### src/rtl/uart_fifo.sv
// uart_fifo: TX and RX byte FIFOs between the CPU I/O port and an unbuffered UART.
// The TX side drains one byte into the UART whenever it reports ready.
// The RX side unloads every received byte at once. A byte that arrives while
// the RX FIFO is full is dropped and sets the sticky overrun flag.
//
// Handshake semantics, both directions:
//   TX: uart_ready acts as the consumer's ready and ~tx_empty as our valid.
//       uart_wr = valid & ready, and the byte on uart_din is transferred on
//       that edge. The UART drops ready after each accepted byte.
//   RX: uart_full acts as the producer's valid and we are always ready.
//       uart_rd echoes uart_full, so the byte on uart_dout is consumed on
//       every edge where uart_full is high, whether it is stored or dropped.
//   Host: tx_wr is accepted only when ~tx_full. rx_rd is accepted only
//       when ~rx_empty. Strobes that are not accepted have no effect.
module uart_fifo #(
  parameter int TXLOG2 = 4,
  parameter int RXLOG2 = 4
) (
  input  logic              clk,
  input  logic              rst,
  input  logic              tx_wr,
  input  logic [7:0]        tx_data,
  output logic              tx_full,
  output logic [TXLOG2:0]   tx_count,
  input  logic              rx_rd,
  output logic [7:0]        rx_data,
  output logic              rx_empty,
  output logic [RXLOG2:0]   rx_count,
  output logic              overrun,
  input  logic              overrun_clr,
  input  logic              uart_ready,
  output logic              uart_wr,
  output logic [7:0]        uart_din,
  input  logic              uart_full,
  output logic              uart_rd,
  input  logic [7:0]        uart_dout
);

  localparam int TX_DEPTH = 1 << TXLOG2;
  localparam int RX_DEPTH = 1 << RXLOG2;
  localparam logic [TXLOG2:0] TX_FULL_CNT = (TXLOG2+1)'(TX_DEPTH);
  localparam logic [RXLOG2:0] RX_FULL_CNT = (RXLOG2+1)'(RX_DEPTH);

  // Storage (not reset)
  logic [7:0] tx_mem_q [TX_DEPTH];
  logic [7:0] rx_mem_q [RX_DEPTH];

  // Pointers and occupancy
  logic [TXLOG2-1:0] tx_wptr_q, tx_wptr_d, tx_rptr_q, tx_rptr_d;
  logic [TXLOG2:0]   tx_count_q, tx_count_d;
  logic [RXLOG2-1:0] rx_wptr_q, rx_wptr_d, rx_rptr_q, rx_rptr_d;
  logic [RXLOG2:0]   rx_count_q, rx_count_d;
  logic              overrun_q, overrun_d;

  // Qualified strobes
  logic tx_empty;
  logic rx_full;
  logic tx_push, tx_pop;
  logic rx_push, rx_pop, rx_drop;

  // Flags come from the registered counts, so they reflect the start of the cycle
  always_comb begin
    tx_full  = (tx_count_q == TX_FULL_CNT);
    tx_empty = (tx_count_q == '0);
    rx_full  = (rx_count_q == RX_FULL_CNT);
    rx_empty = (rx_count_q == '0);
    tx_push  = tx_wr & ~tx_full;
    tx_pop   = uart_ready & ~tx_empty;
    rx_push  = uart_full & ~rx_full;
    rx_drop  = uart_full & rx_full;
    rx_pop   = rx_rd & ~rx_empty;
  end

  // Output decode: UART strobes and head bytes, zeroed when the FIFO is empty
  always_comb begin
    uart_wr  = tx_pop;
    uart_rd  = uart_full;
    uart_din = tx_empty ? 8'h00 : tx_mem_q[tx_rptr_q];
    rx_data  = rx_empty ? 8'h00 : rx_mem_q[rx_rptr_q];
    tx_count = tx_count_q;
    rx_count = rx_count_q;
    overrun  = overrun_q;
  end

  // Next-state for pointers, counts and the sticky overrun flag
  always_comb begin
    tx_wptr_d  = tx_wptr_q;
    tx_rptr_d  = tx_rptr_q;
    tx_count_d = tx_count_q;
    rx_wptr_d  = rx_wptr_q;
    rx_rptr_d  = rx_rptr_q;
    rx_count_d = rx_count_q;
    overrun_d  = overrun_q;

    if (tx_push) tx_wptr_d = tx_wptr_q + TXLOG2'(1);
    if (tx_pop)  tx_rptr_d = tx_rptr_q + TXLOG2'(1);
    case ({tx_push, tx_pop})
      2'b10:   tx_count_d = tx_count_q + (TXLOG2+1)'(1);
      2'b01:   tx_count_d = tx_count_q - (TXLOG2+1)'(1);
      default: tx_count_d = tx_count_q;
    endcase

    if (rx_push) rx_wptr_d = rx_wptr_q + RXLOG2'(1);
    if (rx_pop)  rx_rptr_d = rx_rptr_q + RXLOG2'(1);
    case ({rx_push, rx_pop})
      2'b10:   rx_count_d = rx_count_q + (RXLOG2+1)'(1);
      2'b01:   rx_count_d = rx_count_q - (RXLOG2+1)'(1);
      default: rx_count_d = rx_count_q;
    endcase

    // A dropped byte wins over a clear arriving in the same cycle
    if (rx_drop)          overrun_d = 1'b1;
    else if (overrun_clr) overrun_d = 1'b0;
  end

  // State registers with synchronous reset
  always_ff @(posedge clk) begin
    if (rst) begin
      tx_wptr_q  <= '0;
      tx_rptr_q  <= '0;
      tx_count_q <= '0;
      rx_wptr_q  <= '0;
      rx_rptr_q  <= '0;
      rx_count_q <= '0;
      overrun_q  <= 1'b0;
    end else begin
      tx_wptr_q  <= tx_wptr_d;
      tx_rptr_q  <= tx_rptr_d;
      tx_count_q <= tx_count_d;
      rx_wptr_q  <= rx_wptr_d;
      rx_rptr_q  <= rx_rptr_d;
      rx_count_q <= rx_count_d;
      overrun_q  <= overrun_d;
    end
  end

  // TX storage write port
  always_ff @(posedge clk) begin
    if (tx_push) tx_mem_q[tx_wptr_q] <= tx_data;
  end

  // RX storage write port
  always_ff @(posedge clk) begin
    if (rx_push) rx_mem_q[rx_wptr_q] <= uart_dout;
  end

endmodule

### config.mk
export PLATFORM = asap7
export DESIGN_NAME = uart_fifo
export DESIGN_NICKNAME = d
export VERILOG_FILES = /design/src/rtl/uart_fifo.sv
export SDC_FILE = /design/constraint.sdc
export NUM_CORES = 1
export LEC_CHECK = 0
export BUFFER_PORTS_ARGS = -buffer_cell BUFx2_ASAP7_75t_R
export CAP_MARGIN = 5
export CORE_UTILIZATION = 34
export CORNER = BC
export DETAILED_ROUTE_END_ITERATION = 8
export PLACE_DENSITY = 0.59
export SYNTH_ARGS = -nofsm -noshare
export SYNTH_HDL_FRONTEND = slang
export SYNTH_SLANG_ARGS = --single-unit
### constraint.sdc
# times in ps, capacitances in fF
create_clock -name clk -period 406 [get_ports clk]
set_input_delay 0 -clock clk [delete_from_list [all_inputs] [get_ports clk]]
set_output_delay 0 -clock clk [all_outputs]
set_load 2 [all_outputs]
==> run metrics, run 1 <==
ANT nets after route 0; count of final setup violators 0; FF+latch count, synth ~290; Fin. Hold Viols 1; antenna cells 0; Max Freq between 3 and 4 GHz; maximum vdd ir drop between 4 and 5 mV; clock buffer depth 3; num rows 90; crit-path leading delay family compound AO/OA/AOI/OAI gates; placed cell area slightly above 200 sq um; RSZ-0062 raised after global routing no; relative slew slack between 50% and 60%; post-CTS sizing 0; drt wl/cell ~2.1 um; NumNets Final between 1,500 and 2,000; syn_nets roughly 1,700; most frequent cells in the layout 289 x DFFHQNx1, 214 x AO21x1, 201 x NAND2x1; Worst Max-Slew Pin Slew between 150 and 200 ps; logic gate share of total power 38.9%; pin count of the biggest net entering global routing 57; largest cells by area after synthesis DFFHQNx1 41%, AO21x1 9.1%, NAND2x1 8.5%; worst path cell trace INVx1 > OA211x2 > OR3x1 > OA21x2 > AO21x1 > BUFx2; Crit Path Max Fanout 32; max_cap viols 0; sequential fraction of the synthesis area roughly 41%; register share of total power approximately two fifths; Placer Congestion 0.553; category of the most critical setup path reg -> out; port bufs between 50 and 60; Crit-path slowest cell INVx1; Net Sw Power between 0.001 and 0.0015 W; Synth Flop Type DFFHQNx1; Finished Cell Area 217 sq um; Buf+Inv Stages, Crit Path 2; CP Capture Type output port; DRC 0; clock root buffer master BUFx8; failing checks negative hold slack; core area about 600 sq um; first-pass GRT wire length between 6000 and 7000 um; Cell Pwr Density 19,200 nW/um^2; CTS tree built; ratio of cells with drive above 1 in the final layout around a quarter; drt pass-1 iters 3; Synthesis Warnings 1; Die Wd about 27 um; Skew-Pair Late Insertion Delay 68 ps; Clock Power Share roughly a fifth; Syn Inst Count about 1,600; htree depth 1; clk slew on worst S/H paths ~19 ps; status finished with violations; Total Wirelength 3930 um; Sink Count 291; clock buffer count from CTS 18; top-level port count 54; Final Max Tran Viols 0; max incr delay on CP 62 ps; via count about 13,000; Synth Area per Inst ~0.13 sq um; WP data arrival 316 ps; Initial DRC Count 266; Sw Ratio 32.0%; Vias/cell 7.23; post-route setup TNS 0 ps; asr flop ratio synth 0%; Startpoint Class flop; Int Power about 0.0028 W; area leader, netlist DFFHQNx1; Synth top area share around two fifths; dpl hpwl between 2000 and 2500 um; Yosys cell types 38; Setup Skew between 6 and 7 ps; min cycle time layout 316 ps; worst endpoint required time ~410 ps; area grow syn2layout 5.27%; worst hold slack -0.274 ps; vias in the first global route around 12,000; GRT overflow 0; commonest non-fill, non-tap cell in the layout DFFHQNx1; Die Y approximately 27 um; Initial Util approximately a third; synthesized cell area about 200 sq um; period utilization between 70% and 80%; die area just over 700 sq um; leak pwr between 100 and 150 nW; Hold Path Class in -> reg; GRT Total Usage ~6.6%
sequential cells by signal, indices dropped and copies added (netlist names), named ones only:
name	cells
tx_wptr_q	4
overrun	1
rx_rptr_q	4
rx_wptr_q	4
rx_count	5
rx_mem_q	128
tx_count	5
tx_rptr_q	4
tx_mem_q	128
synthesized netlist by cell type (2+ instances only):
cell	number
AND2x2	13
AND3x1	42
AND4x1	9
AND4x2	4
AND5x1	3
AND5x2	11
AO21x1	214
AO21x2	12
AOI211x1	2
AOI21x1	8
BUFx12f	2
BUFx2	89
BUFx3	18
BUFx4f	12
BUFx6f	21
DFFHQNx1	291
FAx1	4
INVx1	164
INVx2	3
NAND2x1	201
NOR2x1	198
OA211x2	117
OA21x2	55
OAI21x1	52
OR2x2	6
OR3x1	58
OR4x1	3
XNOR2x2	7
XOR2x2	2
tightest hold or removal path: cells and delay by family:
| kind | cells | cell delay [ps] |
|---|---|---|
| compound gates | 1 | 22 |
| buf+inv | 4 | 60 |
cells by family after synthesis:
logic type	Yosys count	synth area share [%]
AOI/OAI and AO/OA	463	22.8
xor gates and xnor gates	9	0.701
adders and majority gates	4	0.397
buffers and inverters	310	9.96
DFF	291	41.2
and+or+nand+nor	553	24.9
layer usage:
| metal | wire, um | share of wire [%] | track usage (%) | up-vias |
|---|---|---|---|---|
| M7 | 0 | 0 | 0 | - |
| M6 | 0 | 0 | 0 | 0 |
| M1 | - | - | - | 5409 |
| M4 | 235 | 6.0 | 1.01 | 60 |
| M3 | 1880 | 48 | 13.5 | 489 |
| M5 | 74 | 1.9 | 1.02 | 0 |
| M2 | 1740 | 44 | 16.7 | 7427 |
metrics by stage:
step / instances / setup WS [ps] / util [%] / power (W)
floorplan: 1630 / 121 / - / 0.00311
global placement: 1729 / 116 / 34.0 / 0.00331
detailed placement: 1729 / 110 / 34.0 / 0.00331
CTS: 1852 / 88.5 / 36.3 / 0.00418
global route: 1852 / 76.6 / 36.3 / 0.00430
finish: 1852 / 90.0 / 36.3 / 0.00416
final timing paths:
kind | startpoint | to | slack (ps) | cells after the start
worst max-delay path | flop | rx_data[4] | 90 | 6
worst min-delay path | tx_data[7] | tx_mem_q[9][7] | -0.3 | 5
worst max register to register | tx_count[4] | tx_count[3] | 110 | 12
worst min register to register | rx_mem_q[12][2] | rx_mem_q[12][2] | 35 | 1
cell type report:
cell class / count / area [sq um]
Fill cell: 2753 / 380
Multi-Input combinational cell: 1029 / 100
Sequential cell: 291 / 84.9
Timing Repair Buffer: 154 / 11.6
Inverter: 167 / 7.35
Clock buffer: 27 / 6.74
Tap cell: 180 / 5.25
Clock inverter: 4 / 0.365
timing repair:
action                                 in CTS  in global routing
setup buffers                               0                  0
hold buffers                               92                  0
endpoints found under the hold margin     280                  0
power by group through the flow:
stage	clock network [W]	registers [W]	logic, W
3_5_place_dp	0	0.00172	0.00159
2_1_floorplan	0	0.00168	0.00143
5_1_grt	0.000903	0.00170	0.00170
3_3_place_gp	0	0.00172	0.00159
4_1_cts	0.000874	0.00169	0.00162
6_report	0.000860	0.00168	0.00162
Power figures use the tool's default switching activity.
==> run 2: changes to the inputs <==
--- a/config.mk
+++ b/config.mk
@@ -10,7 +10,7 @@
 export CORE_UTILIZATION = 34
 export CORNER = BC
 export DETAILED_ROUTE_END_ITERATION = 8
-export PLACE_DENSITY = 0.59
+export PLACE_DENSITY = 0.61
 export SYNTH_ARGS = -nofsm -noshare
 export SYNTH_HDL_FRONTEND = slang
 export SYNTH_SLANG_ARGS = --single-unit
==> constraint.sdc (replaced) <==
# times in ps, capacitances in fF
create_clock -name clk -period 280 [get_ports clk]
set_input_delay 0 -clock clk [delete_from_list [all_inputs] [get_ports clk]]
set_output_delay 0 -clock clk [all_outputs]
set_load 2 [all_outputs]
==> run 2 against run 1 <==
The run ends with negative setup slack unresolved. Die area stayed put. Final cell count is 2.9% higher. Core utilization is 0.99 points higher. Sequential power is 43% higher. Count of clock-buffer cells in the layout is 2 lower. Worst hold slack better by 4.5 ps. Global-route usage hardly changed. Sequential share of layout area is 1.0 points lower.
==> run metrics, run 2 (same netlist as run 1, synthesis figures left out) <==
via count 13,631 (+1.8%); vias in the first global route 12,258 (+3.0%); top-level port count 54 (unchanged); drt wl/cell 2.06 um (-2.8%); Final Max Tran Viols 0 (unchanged); period utilization 103%; Max Freq between 3 and 4 GHz; GRT Total Usage 6.61% (-0.038 points); worst path cell trace BUFx12f > OA211x2 > OR3x1 > OA21x2 > AO21x1 > BUFx2; Place WS 1.70 ps (-108 ps); Die Wd 26.6 um (unchanged); core area 597 sq um (unchanged); CTS tree built; Sw Ratio 31.8% (-0.23 points); DRC 0 (unchanged); failing checks negative setup slack; post-route setup TNS -18.4 ps (-18.4 ps); status finished with violations; DR WL M4 221 um (-6.0%); Total Wirelength 3930 um (about the same); Crit-path slowest cell DFFHQNx3; clock buffer count from CTS 18 (unchanged); num rows 90 (unchanged); Hold Path Class in -> reg; NumNets Final 1,740 (+3.1%); drt pass-1 iters 4 (+1); Initial Util 34.5% (unchanged); Skew-Pair Late Insertion Delay 68 ps (about the same); Setup Skew 6.71 ps (+0.0334 ps); port bufs 53 (unchanged); WL M2 1730 um (-0.35%); ANT nets after route 0 (unchanged); category of the most critical setup path reg -> out; Net Sw Power 0.00197 W (+48%); WP data arrival 287 ps (-29 ps); crit-path leading delay family compound AO/OA/AOI/OAI gates; Clock Power Share 21.5% (+0.8 points); logic gate share of total power 39.8% (+0.9 points); antenna cells 0 (unchanged); Sink Count 291 (unchanged); final setup margin -7.09 ps (-97.1 ps); pin count of the biggest net entering global routing 53 (-7.0%); Int Power 0.00423 W (+50%); Startpoint Class flop; ratio of cells with drive above 1 in the final layout 27.7% (+2.5 points); relative slew slack 62.4% (+12 points); max incr delay on CP 61 ps (about the same); Worst Max-Slew Pin Slew 120 ps (-37.5 ps); GRT overflow 0 (unchanged); Buf+Inv Stages, Crit Path 2 (unchanged); die area 708 sq um (unchanged); Fill cells 2,742 (-0.40%); max_cap viols 0 (unchanged); Cell Pwr Density 27,900 nW/um^2 (+45%); Fin. Hold Viols 0 (-1); clk slew on worst S/H paths 13 ps (-6 ps); CP Capture Type output port; leak pwr 145 nW (+5.2%); Placer Congestion 0.544 (-1.6%); M3 wire len 1890 um (+0.58%); Crit Path Max Fanout 52 (+63%); htree depth 1 (unchanged); register share of total power 38.8% (-1.7 points); clock buffer depth 3 (unchanged); area grow syn2layout 8.15%; Initial DRC Count 354 (+33%); Finished Core Util 37.3% (+0.99 points); worst hold slack 4.26 ps (+4.53 ps); dpl hpwl 2510 um (+0.95%); most frequent cells in the layout 288 x DFFHQNx1, 214 x AO21x1, 201 x NAND2x1; Vias/cell 7.16 (-1.0%); first-pass GRT wire length 6160 um (-0.28%); Die Y 26.6 um (unchanged); count of final setup violators 4 (+4); worst endpoint required time 280 ps (-126 ps); min cycle time layout approximately 290 ps; clock root buffer master BUFx8; maximum vdd ir drop 6.66 mV (+35%); commonest non-fill, non-tap cell in the layout DFFHQNx1; biggest registers after layout rx_mem_q: 128 flops, tx_mem_q: 128 flops
run 2: changes by cell type in the layout (fill, tap and decap cells not counted), moves of 2 or more:
cell,before,now
BUFx12f,0,2
BUFx3,5,44
INVx5,0,2
BUFx6f,4,2
BUFx2,147,156
INVx6,0,2
BUFx24,0,2
run 2: per-layer routing:
layer	vias up	GRT usage, %	share of wire (%)
M1	5514	-	-
M2	7568	16.1	44
M3	481	13.7	48
M4	68	1.06	5.6
M5	0	1.15	2.1
M6	0	0	0
M7	-	0	0
run 2: metrics by stage:
stage | instances | total power, W | area, sq um
2_1_floorplan | 1630 | 0.00452 | 206
3_3_place_gp | 1764 | 0.00485 | 206
3_5_place_dp | 1764 | 0.00486 | 206
4_1_cts | 1898 | 0.00621 | 222
5_1_grt | 1905 | 0.00640 | 223
6_report | 1905 | 0.00620 | 223
run 2: area by class of cell:
type                    count  area [sq um]  area share [%]
repair buffers            206          16.4            7.39
multi-input cells        1029           101            45.2
clock inverters             7         0.933           0.419
inverters                 167          7.36            3.31
flip-flops and latches    291          84.9            38.2
clock buffers              25          7.03            3.16
well taps                 180          5.25            2.36
run 2: path summary, 6_finish.rpt:
check	startpoint	slack (ps)	endpoint	depth (start not counted)
min	uart_ready	4	tx_count[3]	6
max reg2reg	rx_count[2]	8	rx_count[3]	11
max	flop	-7	uart_din[6]	6
min reg2reg	rx_mem_q[11][5]	35	rx_mem_q[11][5]	1
run 2: what timing repair did:
action | 4_1_cts | 5_1_grt
endpoints found under the setup margin | 10 | 18
hold endpoints to repair | 282 | 0
hold buffers | 101 | 0
setup buffers | 1 | 7
resized for setup | 4 | 6
pin swaps | 1 | 14
run 2: power groups by stage:
| stage | Sequential, W | Clock (W) | Combinational, W |
|---|---|---|---|
| global placement | 0.00246 | 0 | 0.00239 |
| detailed placement | 0.00246 | 0 | 0.00240 |
| CTS | 0.00241 | 0.00135 | 0.00245 |
| floorplan | 0.00245 | 0 | 0.00207 |
| global route | 0.00242 | 0.00139 | 0.00258 |
| finish | 0.00241 | 0.00133 | 0.00247 |
run 2: tightest hold or removal path, cell delays in order:
cell and delay, ps:
BUFx2 11, BUFx2 13, AND3x1 17, OR3x1 15
AOI21x1 8, OA21x2 16
==> run 3: changes to the inputs <==
--- a/config.mk
+++ b/config.mk
@@ -10,6 +10,7 @@
 export CORE_UTILIZATION = 34
 export CORNER = BC
 export DETAILED_ROUTE_END_ITERATION = 8
+export HOLD_SLACK_MARGIN = 8.0
 export PLACE_DENSITY = 0.61
 export SYNTH_ARGS = -nofsm -noshare
 export SYNTH_HDL_FRONTEND = slang
==> run 3 against run 2 <==
The run still ends with negative setup slack unresolved. Worst hold slack better by 6.7 ps. Routed wire length is 0.41% higher. Highest routed layer unchanged. Critical path depth stayed put. First-iteration DRC count is 5.4% lower. Fmax is 0.41% higher. Die area stayed put. Register-to-register slack hardly changed. Clock skew is 0.30 ps lower.
==> run metrics, run 3 (same netlist as run 1, synthesis figures left out) <==
Cell Pwr Density 27,900 nW/um^2 (about the same); clock buffer count from CTS 18 (unchanged); dpl hpwl 2510 um (unchanged); Max Freq 3.50 GHz (+0.41%); commonest non-fill, non-tap cell in the layout DFFHQNx1; relative slew slack 62.8% (+0.41 points); failing checks negative setup slack; Die Wd 26.6 um (unchanged); top-level port count 54 (unchanged); Setup Skew 6.42 ps (-0.296 ps); clock root buffer master BUFx8; max_cap viols 0 (unchanged); Startpoint Class flop; htree depth 1 (unchanged); clock buffer depth 3 (unchanged); min cycle time layout 286 ps (-1.18 ps); area grow syn2layout 8.41%; post-route setup TNS -14.1 ps (+4.21 ps); WL M2 1740 um (+0.12%); logic gate share of total power 39.9% (about the same); clk slew on worst S/H paths 16 ps (+3 ps); Vias/cell 7.14 (-0.27%); NumNets Final 1,747 (+0.40%); via count 13,644 (+0.095%); leak pwr 146 nW (+0.29%); ANT nets after route 0 (unchanged); count of final setup violators 4 (unchanged); ratio of cells with drive above 1 in the final layout 28.0% (+0.29 points); vias in the first global route 12,292 (+0.28%); core area 597 sq um (unchanged); status finished with violations; category of the most critical setup path reg -> out; non-filler cells in the finished layout 1,912 (+0.37%); maximum vdd ir drop 6.67 mV (+0.11%); drt pass-1 iters 4 (unchanged); Hold Path Class in -> reg; GRT Total Usage 6.62% (+0.014 points); Initial DRC Count 335 (-5.4%); Clock Power Share 21.4% (about the same); Placer Congestion 0.544 (unchanged); Sink Count 291 (unchanged); Cells after DPL 1,764 (unchanged); Total Wirelength 3950 um (+0.41%); num rows 90 (unchanged); Initial Util 34.5% (unchanged); Die Y 26.6 um (unchanged); GRT overflow 0 (unchanged); Int Power 0.00424 W (+0.17%); Net Sw Power 0.00198 W (+0.17%); first-pass GRT wire length 6180 um (+0.21%); period utilization 102% (-0.42 points); pin count of the biggest net entering global routing 53 (unchanged); drt wl/cell 2.07 um (about the same); DRC 0 (unchanged); Crit Path Max Fanout 52 (unchanged); biggest registers after layout rx_mem_q: 128 flops, tx_mem_q: 128 flops; most frequent cells in the layout 288 x DFFHQNx1, 214 x AO21x1, 201 x NAND2x1; Worst Max-Slew Pin Slew 119 ps (-1.30 ps); worst endpoint required time 280 ps (about the same); Skew-Pair Late Insertion Delay 67 ps (about the same); final setup margin -5.91 ps (+1.18 ps); DR WL M4 219 um (-0.90%); Sw Ratio 31.8% (about the same); M3 wire len 1910 um (+1.0%); CTS tree built; Fin. Hold Viols 0 (unchanged); die area 708 sq um (unchanged); CP Capture Type output port; register share of total power 38.7% (about the same); port bufs 53 (unchanged); antenna cells 0 (unchanged); WP data arrival 286 ps (about the same); Final Max Tran Viols 0 (unchanged)
[run 3: what timing repair did]
item                                   4_1_cts  5_1_grt
endpoints found under the hold margin      285        0
hold buffers                               107        0
pin swaps                                    1       15
gates resized for setup                      4        6
setup endpoints to repair                   10       18
setup buffers                                1        8
[run 3: final cells by class]
type	count	area, sq um
repair buffers	213	17.0
inverters	167	7.36
flip-flops and latches	291	84.9
multi-input cells	1029	101
fillers	2742	374
well taps	180	5.25
clock inverters	7	0.933
clock buffers	25	7.03
[run 3: worst paths after layout]
| kind | start | endpoint | slack (ps) | cells past startpoint |
|---|---|---|---|---|
| setup / recovery | flop | uart_din[6] | -6 | 6 |
| hold reg to reg | rx_mem_q[11][5] | rx_mem_q[11][5] | 35 | 1 |
| hold / removal | tx_data[2] | tx_mem_q[12][2] | 11 | 6 |
| setup reg to reg | rx_count[2] | rx_count[3] | 8 | 11 |
[run 3: per-layer routing]
| layer | global-route usage (%) | vias to the layer above | part of all wire (%) |
|---|---|---|---|
| M1 | - | 5528 | - |
| M2 | 16.1 | 7553 | 44 |
| M3 | 13.7 | 492 | 48 |
| M4 | 1.07 | 71 | 5.5 |
| M5 | 1.14 | 0 | 2.1 |
| M6 | 0 | 0 | 0 |
| M7 | 0 | - | 0 |
[run 3: worst max-delay path, stage by stage (launching register included)]
cell and delay (ps):
DFFHQNx3 61, BUFx12f 23, OA211x2 41, OR3x1 23, OA21x2 14, AO21x1 15
BUFx2 16
[run 3: metrics by stage]
step	total power [W]	setup slack, ps	hold slack (ps)	area [sq um]	util [%]
2_1_floorplan	0.00452	3.09	3.14	206	-
3_3_place_gp	0.00485	6.06	18.3	206	34.5
3_5_place_dp	0.00486	1.70	19.0	206	34.5
4_1_cts	0.00622	0.0360	8.35	222	37.2
5_1_grt	0.00641	-9.04	9.76	223	37.4
6_report	0.00621	-5.91	11.0	223	37.4
[run 3: power groups by stage]
stage | sequential, W | combinational [W] | clock [W]
finish | 0.00241 | 0.00248 | 0.00133
global route | 0.00242 | 0.00259 | 0.00139
CTS | 0.00241 | 0.00246 | 0.00135
detailed placement | 0.00246 | 0.00240 | 0
global placement | 0.00246 | 0.00239 | 0
floorplan | 0.00245 | 0.00207 | 0
